--- config.mk ---
export PLATFORM = ihp-sg13g2
export DESIGN_NAME = head_flit_queue_decoder
export DESIGN_NICKNAME = d
export VERILOG_FILES = /design/src/rtl/head_flit_queue_decoder.sv
export SDC_FILE = /design/constraint.sdc
export NUM_CORES = 1
export LEC_CHECK = 0
export BUFFER_PORTS_ARGS = -buffer_cell sg13g2_buf_2
export CAP_MARGIN = 5
export CORE_UTILIZATION = 53
export DETAILED_ROUTE_END_ITERATION = 6
export PLACE_DENSITY = 0.83
export SLEW_MARGIN = 20
export SYNTH_ARGS = -nofsm -noshare
export SYNTH_HDL_FRONTEND = slang
export SYNTH_SLANG_ARGS = --single-unit
--- constraint.sdc ---
create_clock -name clk -period 1.1 [get_ports clk]
set_input_delay 0.22 -clock clk [delete_from_list [all_inputs] [get_ports clk]]
set_output_delay 0.22 -clock clk [all_outputs]
set_load 0.02 [all_outputs]
--- src/rtl/head_flit_queue_decoder.sv ---
// Head-flit store and route decoder for one router input port / VC plane.
// Phits are assembled into whole head flits, queued, and the oldest flit is decoded into a route request.
module head_flit_queue_decoder #(
  parameter int N             = 4,
  parameter int INDEX         = 1,
  parameter int DATA_WIDTH    = 8,
  parameter int PhitPerFlit   = 2,
  parameter int HFBDepth      = 4,
  parameter int REQUEST_WIDTH = 2,
  localparam int DEST_W       = (N > 1) ? $clog2(N) : 1,
  localparam int FLIT_W       = DATA_WIDTH * PhitPerFlit
) (
  input  logic                     clk,
  input  logic                     rst,
  input  logic                     wr_en,
  input  logic [DATA_WIDTH-1:0]    din,
  input  logic                     rd_en,
  output logic                     full,
  output logic                     empty,
  output logic [FLIT_W-1:0]        dout,
  input  logic                     decodeHeadFlit,
  output logic [REQUEST_WIDTH-1:0] RequestMessage,
  output logic                     headFlitDecoded
);

  localparam int PTR_W = $clog2(HFBDepth);
  localparam int CNT_W = $clog2(HFBDepth + 1);
  localparam int PH_W  = (PhitPerFlit > 1) ? $clog2(PhitPerFlit) : 1;

  logic [FLIT_W-1:0] mem [HFBDepth];
  logic [FLIT_W-1:0] asm_q;
  logic [FLIT_W-1:0] flit_in;
  logic [PH_W-1:0]   phit_cnt;
  logic [PTR_W-1:0]  wr_ptr;
  logic [PTR_W-1:0]  rd_ptr;
  logic [CNT_W-1:0]  cnt;
  logic [CNT_W-1:0]  cnt_nxt;
  logic              push_ok;
  logic              flit_done;
  logic              pop;
  logic [DEST_W-1:0] dest;

  // Handshake: a phit is taken when wr_en & ~full, a flit is released when rd_en & ~empty;
  // both qualifiers are sampled at the same rising edge, so a full queue refuses a write even while popping.
  assign push_ok   = wr_en & ~full;
  assign flit_done = push_ok & (phit_cnt == PH_W'(PhitPerFlit - 1));
  assign pop       = rd_en & ~empty;

  // The incoming phit lands in its slot of the assembly image; the last slot completes the flit.
  always_comb begin
    flit_in = asm_q;
    flit_in[int'(phit_cnt)*DATA_WIDTH +: DATA_WIDTH] = din;
  end

  always_comb begin
    cnt_nxt = cnt;
    if (flit_done && !pop)      cnt_nxt = cnt + 1'b1;
    else if (!flit_done && pop) cnt_nxt = cnt - 1'b1;
  end

  always_ff @(posedge clk) begin
    if (push_ok)   asm_q       <= flit_in;
    if (flit_done) mem[wr_ptr] <= flit_in;
  end

  always_ff @(posedge clk or negedge rst) begin
    if (!rst) begin
      phit_cnt <= '0;
      wr_ptr   <= '0;
      rd_ptr   <= '0;
      cnt      <= '0;
      full     <= 1'b0;
      empty    <= 1'b1;
    end else begin
      if (push_ok) phit_cnt <= flit_done ? '0 : phit_cnt + 1'b1;
      if (flit_done) wr_ptr <= (wr_ptr == PTR_W'(HFBDepth - 1)) ? '0 : wr_ptr + 1'b1;
      if (pop)       rd_ptr <= (rd_ptr == PTR_W'(HFBDepth - 1)) ? '0 : rd_ptr + 1'b1;
      cnt   <= cnt_nxt;
      full  <= (cnt_nxt == CNT_W'(HFBDepth));
      empty <= (cnt_nxt == '0);
    end
  end

  assign dout = empty ? '0 : mem[rd_ptr];

  // Route code: 0 local, 1 toward higher node numbers, 2 toward lower ones.
  assign dest            = dout[DEST_W-1:0];
  assign headFlitDecoded = decodeHeadFlit & ~empty;

  always_comb begin
    RequestMessage = '0;
    if (headFlitDecoded) begin
      if (dest == DEST_W'(INDEX))     RequestMessage = REQUEST_WIDTH'(0);
      else if (dest > DEST_W'(INDEX)) RequestMessage = REQUEST_WIDTH'(1);
      else                            RequestMessage = REQUEST_WIDTH'(2);
    end
  end

endmodule

# Yosys cells after proc, flatten, opt, wreduce, memory -nomap -nowiden

Memories as Yosys holds them, arrays and structs flattened.
Cells that the tools add are included.

Register bits: 26
RAM bits: 64
Word-level logic and storage cells: 44
Memories kept: 1

Memories:

| name | words | width | rd ports | clocked after Yosys merged registers in | wr ports | line | RTL |
|---|---|---|---|---|---|---|---|
| mem  | 4     | 16    | 1        | 0                                       | 1        | 30   | `logic [FLIT_W-1:0] mem [HFBDepth];` |

Add/subtract/negate cells: 6
$lt $le $gt $ge: 1
Eq/ne operators: 4
Shift operators: 2
Mux-type cells: 12
Bitwise logic cells: 6
Reduce and logical (&&, ||, !) cells: 5

Operators by type and width:

| kind                                                                            | number |
|---|---|
| 4-bit negator with 33-bit output                                                | 1 |
| 8-bit by 33-bit variable shift with 16-bit output, first input constant         | 1 |
| 8-bit by 33-bit indexed part select with 16-bit output                          | 1 |
| 16-bit bitwise mux                                                              | 1 |
| 16-bit 2-to-1 mux                                                               | 1 |
| 2-bit 2-to-1 mux                                                                | 5 |
| 3-bit 2-to-1 mux                                                                | 2 |
| 2-bit by 1-bit adder with 2-bit output, second input constant                   | 2 |
| 1-bit AND                                                                       | 4 |
| 2-bit == test, second input constant                                            | 2 |
| 3-bit by 1-bit adder with 3-bit output, second input constant                   | 1 |
| 3-bit == test, second input constant                                            | 1 |
| 3-bit logical NOT                                                               | 1 |
| 1-bit 2-to-1 mux                                                                | 3 |
| 3-bit by 1-bit subtractor with 3-bit output, second input constant              | 1 |
| 2-bit by 1-bit == test with 1-bit output, second input constant                 | 1 |
| 2-bit by 1-bit greater-than comparator with 1-bit output, second input constant | 1 |
| 1-bit logical AND                                                               | 2 |
| 1-bit logical NOT                                                               | 2 |
| 1-bit inverter                                                                  | 2 |
| 1-bit adder, second input constant                                              | 1 |

# Depth between registers and ports, before layout

Gate-level depths: netlist (run 1).

Depth after elaboration: 8
Depth in mapped cells: 7
Gate-level depth less buffers: 4

# Least setup slack after synthesis (run 1)

OpenSTA, ideal clock, no wires.

Kind: register to output
From: reg rd_ptr[0]
To: out dout[11]
Arrival time: 0.905 ns
Data required time: 0.880 ns
Setup slack: -0.025 ns
Cell stages (with the launch flop): 5
Path buffers: 2
Path through: dfrbpq_1 -> buf_4 -> buf_2 -> mux4_1 -> and2_1

Cells in the longest elaborated chain, start to end: 2

RTL lines:

| element                | line | RTL |
|---|---|---|
| start, declared        | 35   | `logic [PTR_W-1:0] rd_ptr;` |
| start signal, assigned | 77   | `if (pop) rd_ptr <= (rd_ptr == PTR_W'(HFBDepth - 1)) ? '0 : rd_ptr + 1'b1;` |
| memory read 4 x 16 bit | n/a  |  |
| 16-bit 2-to-1 mux      | 84   | `assign dout = empty ? '0 : mem[rd_ptr];` |
| end, declared          | 20   | `output logic [FLIT_W-1:0] dout,` |

No other way between the ends.

# Final worst setup path (run 1)

From: reg rd_ptr[0]
To: out dout[12]

Same word-level chain as after synthesis.

==> metrics.txt, run 1 <==
status finished with violations; failing checks fanout limit, setup timing; final layout net count roughly 550; Die H ~150 um; Final Skew ~5.5 ps; most common library cell in the layout ignoring fill and taps dfrbpq_1; setup violators final 19; Final Hold Vio Count 0; Worst slew margin 0.8801; synthesized area 0.007457 mm^2; WL final 12.62 mm; synth warn 1; period utilisation layout 1.232; most frequent cells in the layout dfrbpq_1, tiehi, a21oi_1; initial antenna violation count 0; Tap Cells 0; Avg Synthesized Cell Area 19.89 um^2; worst stage delay on the critical path 230 ps; Antenna Cells 0; drt initial violations around 190; top cell type's share of synthesized area 0.5912; Post-route DRC 0; Die ar. around 0.024 mm^2; Tmin final 1355 ps; CTS H-tree lvls 4; worst slew pin tran 300.6 ps; unrepaired setup endpoints after global routing true; GP Congestion 0.4733; pin count of the biggest net entering global routing 17; Power Dens Cells between 1500 and 2000 mW/mm^2; Via Count a little over 3,000; core box area 0.01384 mm^2; Synth area leader dfrbpq_1; Syn Inst Count about 380; area grow syn2layout 25.91%; Synth Register Bits 90; Arrival @ worst endpoint between 1000 and 1500 ps; FF+latch area between 0.004 and 0.005 mm^2; global-route wire length before repair 20.68 mm; fillcell total 631; WP buf/inv 3; max-slew violations 0; slowest CP cell mux4_1; worst-path fanout max 8; Multi-input gate area 0.002805 mm^2; Synth area leaders dfrbpq_1, a21oi_1, mux4_1; total global-route track usage 0.07763; clock slew seen by the registers of the worst setup and hold paths around 30 ps; Boundary Pins 34; DR vias/cell 5.681; CTS sink cnt 90; Worst-Skew Late Latency between 300 and 400 ps; max-fanout violation count 1; layout cell share with drive strength beyond 1 0.1688; Setup TNS -4191 ps; # port buffers 33; Crit path max-delay family buffers and inverters; Final HPWL DP 9.742 mm; CP Data Required Time 880 ps; hold slack 87.75 ps; CTS Buffer Depth 2; fmax 738.0 MHz; CP Launch Type register; fin worst setup slack -254.9 ps; routed len/inst 23.41 um; cts bufs inserted 17; crit end category output pin; Critical Path, Cell by Cell buf_8, buf_16, mux4_1, and2_1, buf_2; Peak VDD IR 0.01532 V; Rows 31; CTS Root Cell buf_4; sequential area share after synthesis 0.5912; LEAKAGE 347.1 nW; CTS tree built; Initial Util 0.5389; antenna-violating nets left 0; CP Class register to output pin; drt first pass iters 5; distinct cell type count after synthesis 25; chip width 153.6 um; Tightest Hold Check Type input pin to asynchronous set/reset pin; GR Overflow Total 0; max-cap check violation count 0; vias in the first global route 3,193
[per-layer routing]
metal	vias to the layer above	track usage	wire length [um]
Metal3	53	0.1155	5318
Metal5	-	0	0
Metal2	1384	0.2053	6986
Metal4	0	0.0007776	313
Metal1	1625	-	-
[what timing repair did]
action	CTS	global route
endpoints found under the hold margin	0	0
gates resized for setup	7	8
hold buffers	0	0
pin swaps	3	1
setup buffers	3	2
endpoints found under the setup margin	20	26
[path summary, 6_finish.rpt]
path,start,endpoint,slack (ps),cells after the start
worst min register to register,asm_q[5]$_DFFE_PP_,asm_q[5]$_DFFE_PP_,290,2
min in group clk,din[3],asm_q[11]$_DFFE_PP_,90,2
worst max-delay path,rd_ptr[0]$_DFFE_PN0P_,dout[12],-250,5
worst min-delay path,rst,full$_DFF_PN0_,90,1
worst max register to register,empty$_DFF_PN1_,cnt[2]$_DFF_PN0_,80,5
max in group asynchronous,rst,cnt[0]$_DFF_PN0_,770,2
[sequential cells by signal, indices dropped and copies added, names as in the netlist]
name	cells
full	1
wr_ptr	2
mem	64
cnt	3
phit_cnt	1
rd_ptr	2
asm_q	16
empty	1
[synthesized netlist by cell type]
cell      instances
a21oi_1          80
a221oi_1          1
a22oi_1           3
and2_1           19
and3_1            1
buf_1            12
buf_2            12
buf_4             1
buf_8             1
dfrbpq_1         90
inv_1             6
mux2_1            8
mux4_1           16
nand2_1          11
nand2b_1          2
nand3_1           1
nand3b_1          1
nor2_1           67
nor2b_1          16
nor3_1            3
nor3_2            4
nor4_1            1
o21ai_1          10
tiehi             1
xnor2_1           8
[area by class of cell]
class / count / area share
Multi-Input combinational cell: 252 / 0.2987
Clock buffer: 17 / 0.04174
Timing Repair Buffer: 88 / 0.1208
Tie cell: 80 / 0.06184
Sequential cell: 90 / 0.4700
Clock inverter: 6 / 0.003478
Inverter: 6 / 0.003478
[cells by family (layout without fill, tap and decap cells)]
family | after synthesis | in the layout | synth area share
multiplexers | 24 | 24 | 0.1012
AO/OA/AOI/OAI | 94 | 94 | 0.1158
other | 1 | 80 | 0.0009733
buffers and inverters | 32 | 117 | 0.03577
flip-flops | 90 | 90 | 0.5912
XOR/XNOR | 8 | 8 | 0.01557
AND/OR/NAND/NOR | 126 | 126 | 0.1394
[report_power, final]
group          internal [W]  switching [W]
logic               0.00281        0.00242
clock network       0.00111       0.000790
registers           0.00666       0.000655
total                0.0106        0.00386
[per-stage QoR]
stage | instances | total power [W] | setup WS [ps] | utilization | area, um^2
after floorplan | 454 | 0.01034 | 30.78 | - | 8036
after global placement | 511 | 0.01186 | 30.98 | 0.6343 | 8776
after detailed placement | 511 | 0.01211 | 9.318 | 0.6343 | 8776
after CTS | 537 | 0.01427 | -278.7 | 0.6719 | 9297
after global routing | 539 | 0.01523 | -329.6 | 0.6786 | 9390
final | 539 | 0.01445 | -254.9 | 0.6786 | 9390
Note: power is estimated with default switching activity, not from simulation.
==> inputs of run 2 (changes only) <==
--- a/config.mk
+++ b/config.mk
@@ -10,6 +10,7 @@
 export CORE_UTILIZATION = 53
 export DETAILED_ROUTE_END_ITERATION = 6
 export PLACE_DENSITY = 0.83
+export RECOVER_POWER = 100
 export SLEW_MARGIN = 20
 export SYNTH_ARGS = -nofsm -noshare
 export SYNTH_HDL_FRONTEND = slang
==> run 2 against run 1 <==
  * The flow still finishes with violations (fanout limit, setup timing)
  * Global-route usage unchanged
  * Design area decreased by 0.68%
  * First-iteration DRC count decreased by 7.2%
  * Fmax about the same
  * Critical path depth unchanged
  * Total power decreased by 0.42%
  * Register-to-register slack got worse by 120 ps
  * Largest cell class unchanged
==> metrics.txt, run 2 (synthesis results as in run 1) <==
LEAKAGE 347.6 nW; final layout net count 548; Die H ~150 um; Metal4 wire len 324 um; vias in the first global route 3,193; unrepaired setup endpoints after global routing true; clock slew seen by the registers of the worst setup and hold paths about 30 ps; initial antenna violation count 0; setup violators final 46; Final HPWL DP 9.742 mm; # port buffers 33; pin count of the biggest net entering global routing 17; total global-route track usage 0.07763; antenna-violating nets left 0; WL Metal2 6.941 mm; CTS tree built; CP Launch Type register; status finished with violations; Die ar. 0.02360 mm^2; CTS sink cnt 90; Boundary Pins 34; Largest Register mem; layout cell share with drive strength beyond 1 0.1540; Power Dens Cells 1543 mW/mm^2; worst stage delay on the critical path roughly 230 ps; area grow syn2layout 25.06%; biggest regs mem (64), asm_q (16), cnt (3); CTS Buffer Depth 2; failing checks fanout limit, setup timing; Post-route DRC 0; Worst slew margin 0.8792; WP buf/inv 3; Crit path max-delay family buffers and inverters; Peak VDD IR 0.01532 V; Arrival @ worst endpoint 1130 ps; max-slew violations 0; drt initial violations 180; global-route wire length before repair 20.68 mm; Antenna Cells 0; CP Class register to output pin; max-fanout violation count 1; CTS H-tree lvls 4; DR vias/cell 5.660; fillcell total 642; Initial Util 0.5389; Tap Cells 0; routed len/inst 23.39 um; Rows 31; chip width around 150 um; max-cap check violation count 0; Worst-Skew Late Latency 340 ps; WL final 12.61 mm; GR Overflow Total 0; Final Hold Vio Count 0; most common library cell in the layout ignoring fill and taps dfrbpq_1; Placed Cells 511; hold slack ~89 ps; fmax 738.7 MHz; worst slew pin tran about 300 ps; Via Count 3,051; CP Data Required Time between 800 and 900 ps; core box area ~0.014 mm^2; Metal3 Routed Length between 5 and 6 mm; period utilisation layout 1.231; crit end category output pin; Min-Delay Path Depth 2; fin worst setup slack -253.7 ps; drt first pass iters 4; reg2reg path depth 7; worst-path fanout max 8; most frequent cells in the layout dfrbpq_1, tiehi, a21oi_1; fin cells 539; slowest CP cell mux4_1; Tmin final 1354 ps; GP Congestion 0.4733; Final Skew 5.555 ps; final core occ 0.6740; Largest register FFs 64; Critical Path, Cell by Cell buf_8, buf_16, mux4_1, and2_1, buf_2; Worst path depth 5; cts bufs inserted 17; cts hold-fix bufs 0; Tightest Hold Check Type input pin to register; CTS Root Cell buf_4
[run 2: path summary, 6_finish.rpt]
check / from / endpoint / slack (ps)
worst max-delay path: rd_ptr[0]$_DFFE_PN0P_ / dout[12] / -250
worst min-delay path: din[3] / asm_q[11]$_DFFE_PP_ / 90
worst max register to register: full$_DFF_PN0_ / mem[1][4]$_DFFE_PP_ / -40
worst min register to register: asm_q[5]$_DFFE_PP_ / asm_q[5]$_DFFE_PP_ / 290
max in group asynchronous: rst / cnt[0]$_DFF_PN0_ / 720
min in group asynchronous: rst / full$_DFF_PN0_ / 140
[run 2: layout make-up]
cell class | instances | area (um^2) | area share
clock inverter | 6 | 32.66 | 0.003502
tie | 80 | 580.6 | 0.06226
sequential | 90 | 4413 | 0.4732
timing repair buffer | 88 | 1078 | 0.1156
clock buffer | 17 | 391.9 | 0.04202
multi-input combinational | 252 | 2798 | 0.3000
inverter | 6 | 32.66 | 0.003502
[run 2: through the flow]
stage	setup TNS, ps	total power [W]	area [um^2]	setup slack, ps
finish	-4676	0.01439	9326	-253.7
global route	-9435	0.01517	9326	-329.6
CTS	-4473	0.01427	9297	-278.7
detailed placement	0	0.01211	8776	9.318
global placement	0	0.01186	8776	30.98
floorplan	0	0.01034	8036	30.78
[run 2: report_power, final]
part           switching [W]  internal, W
combinational        0.00241      0.00276
sequential          0.000652      0.00666
clock               0.000790      0.00111
total                0.00385       0.0105
[run 2: per-layer routing]
metal	part of all wire	vias up	global-route usage
Metal5	0	-	0
Metal1	-	1627	-
Metal2	0.55	1362	0.2053
Metal3	0.42	62	0.1155
Metal4	0.026	0	0.0007776
[run 2: timing repair]
action                     in CTS  in global routing
hold endpoints to repair        0                  0
setup buffers                   3                  2
setup endpoints to repair      20                 26
resized for setup               7                  8
gates cloned                    0                  0
pin swaps                       3                  1
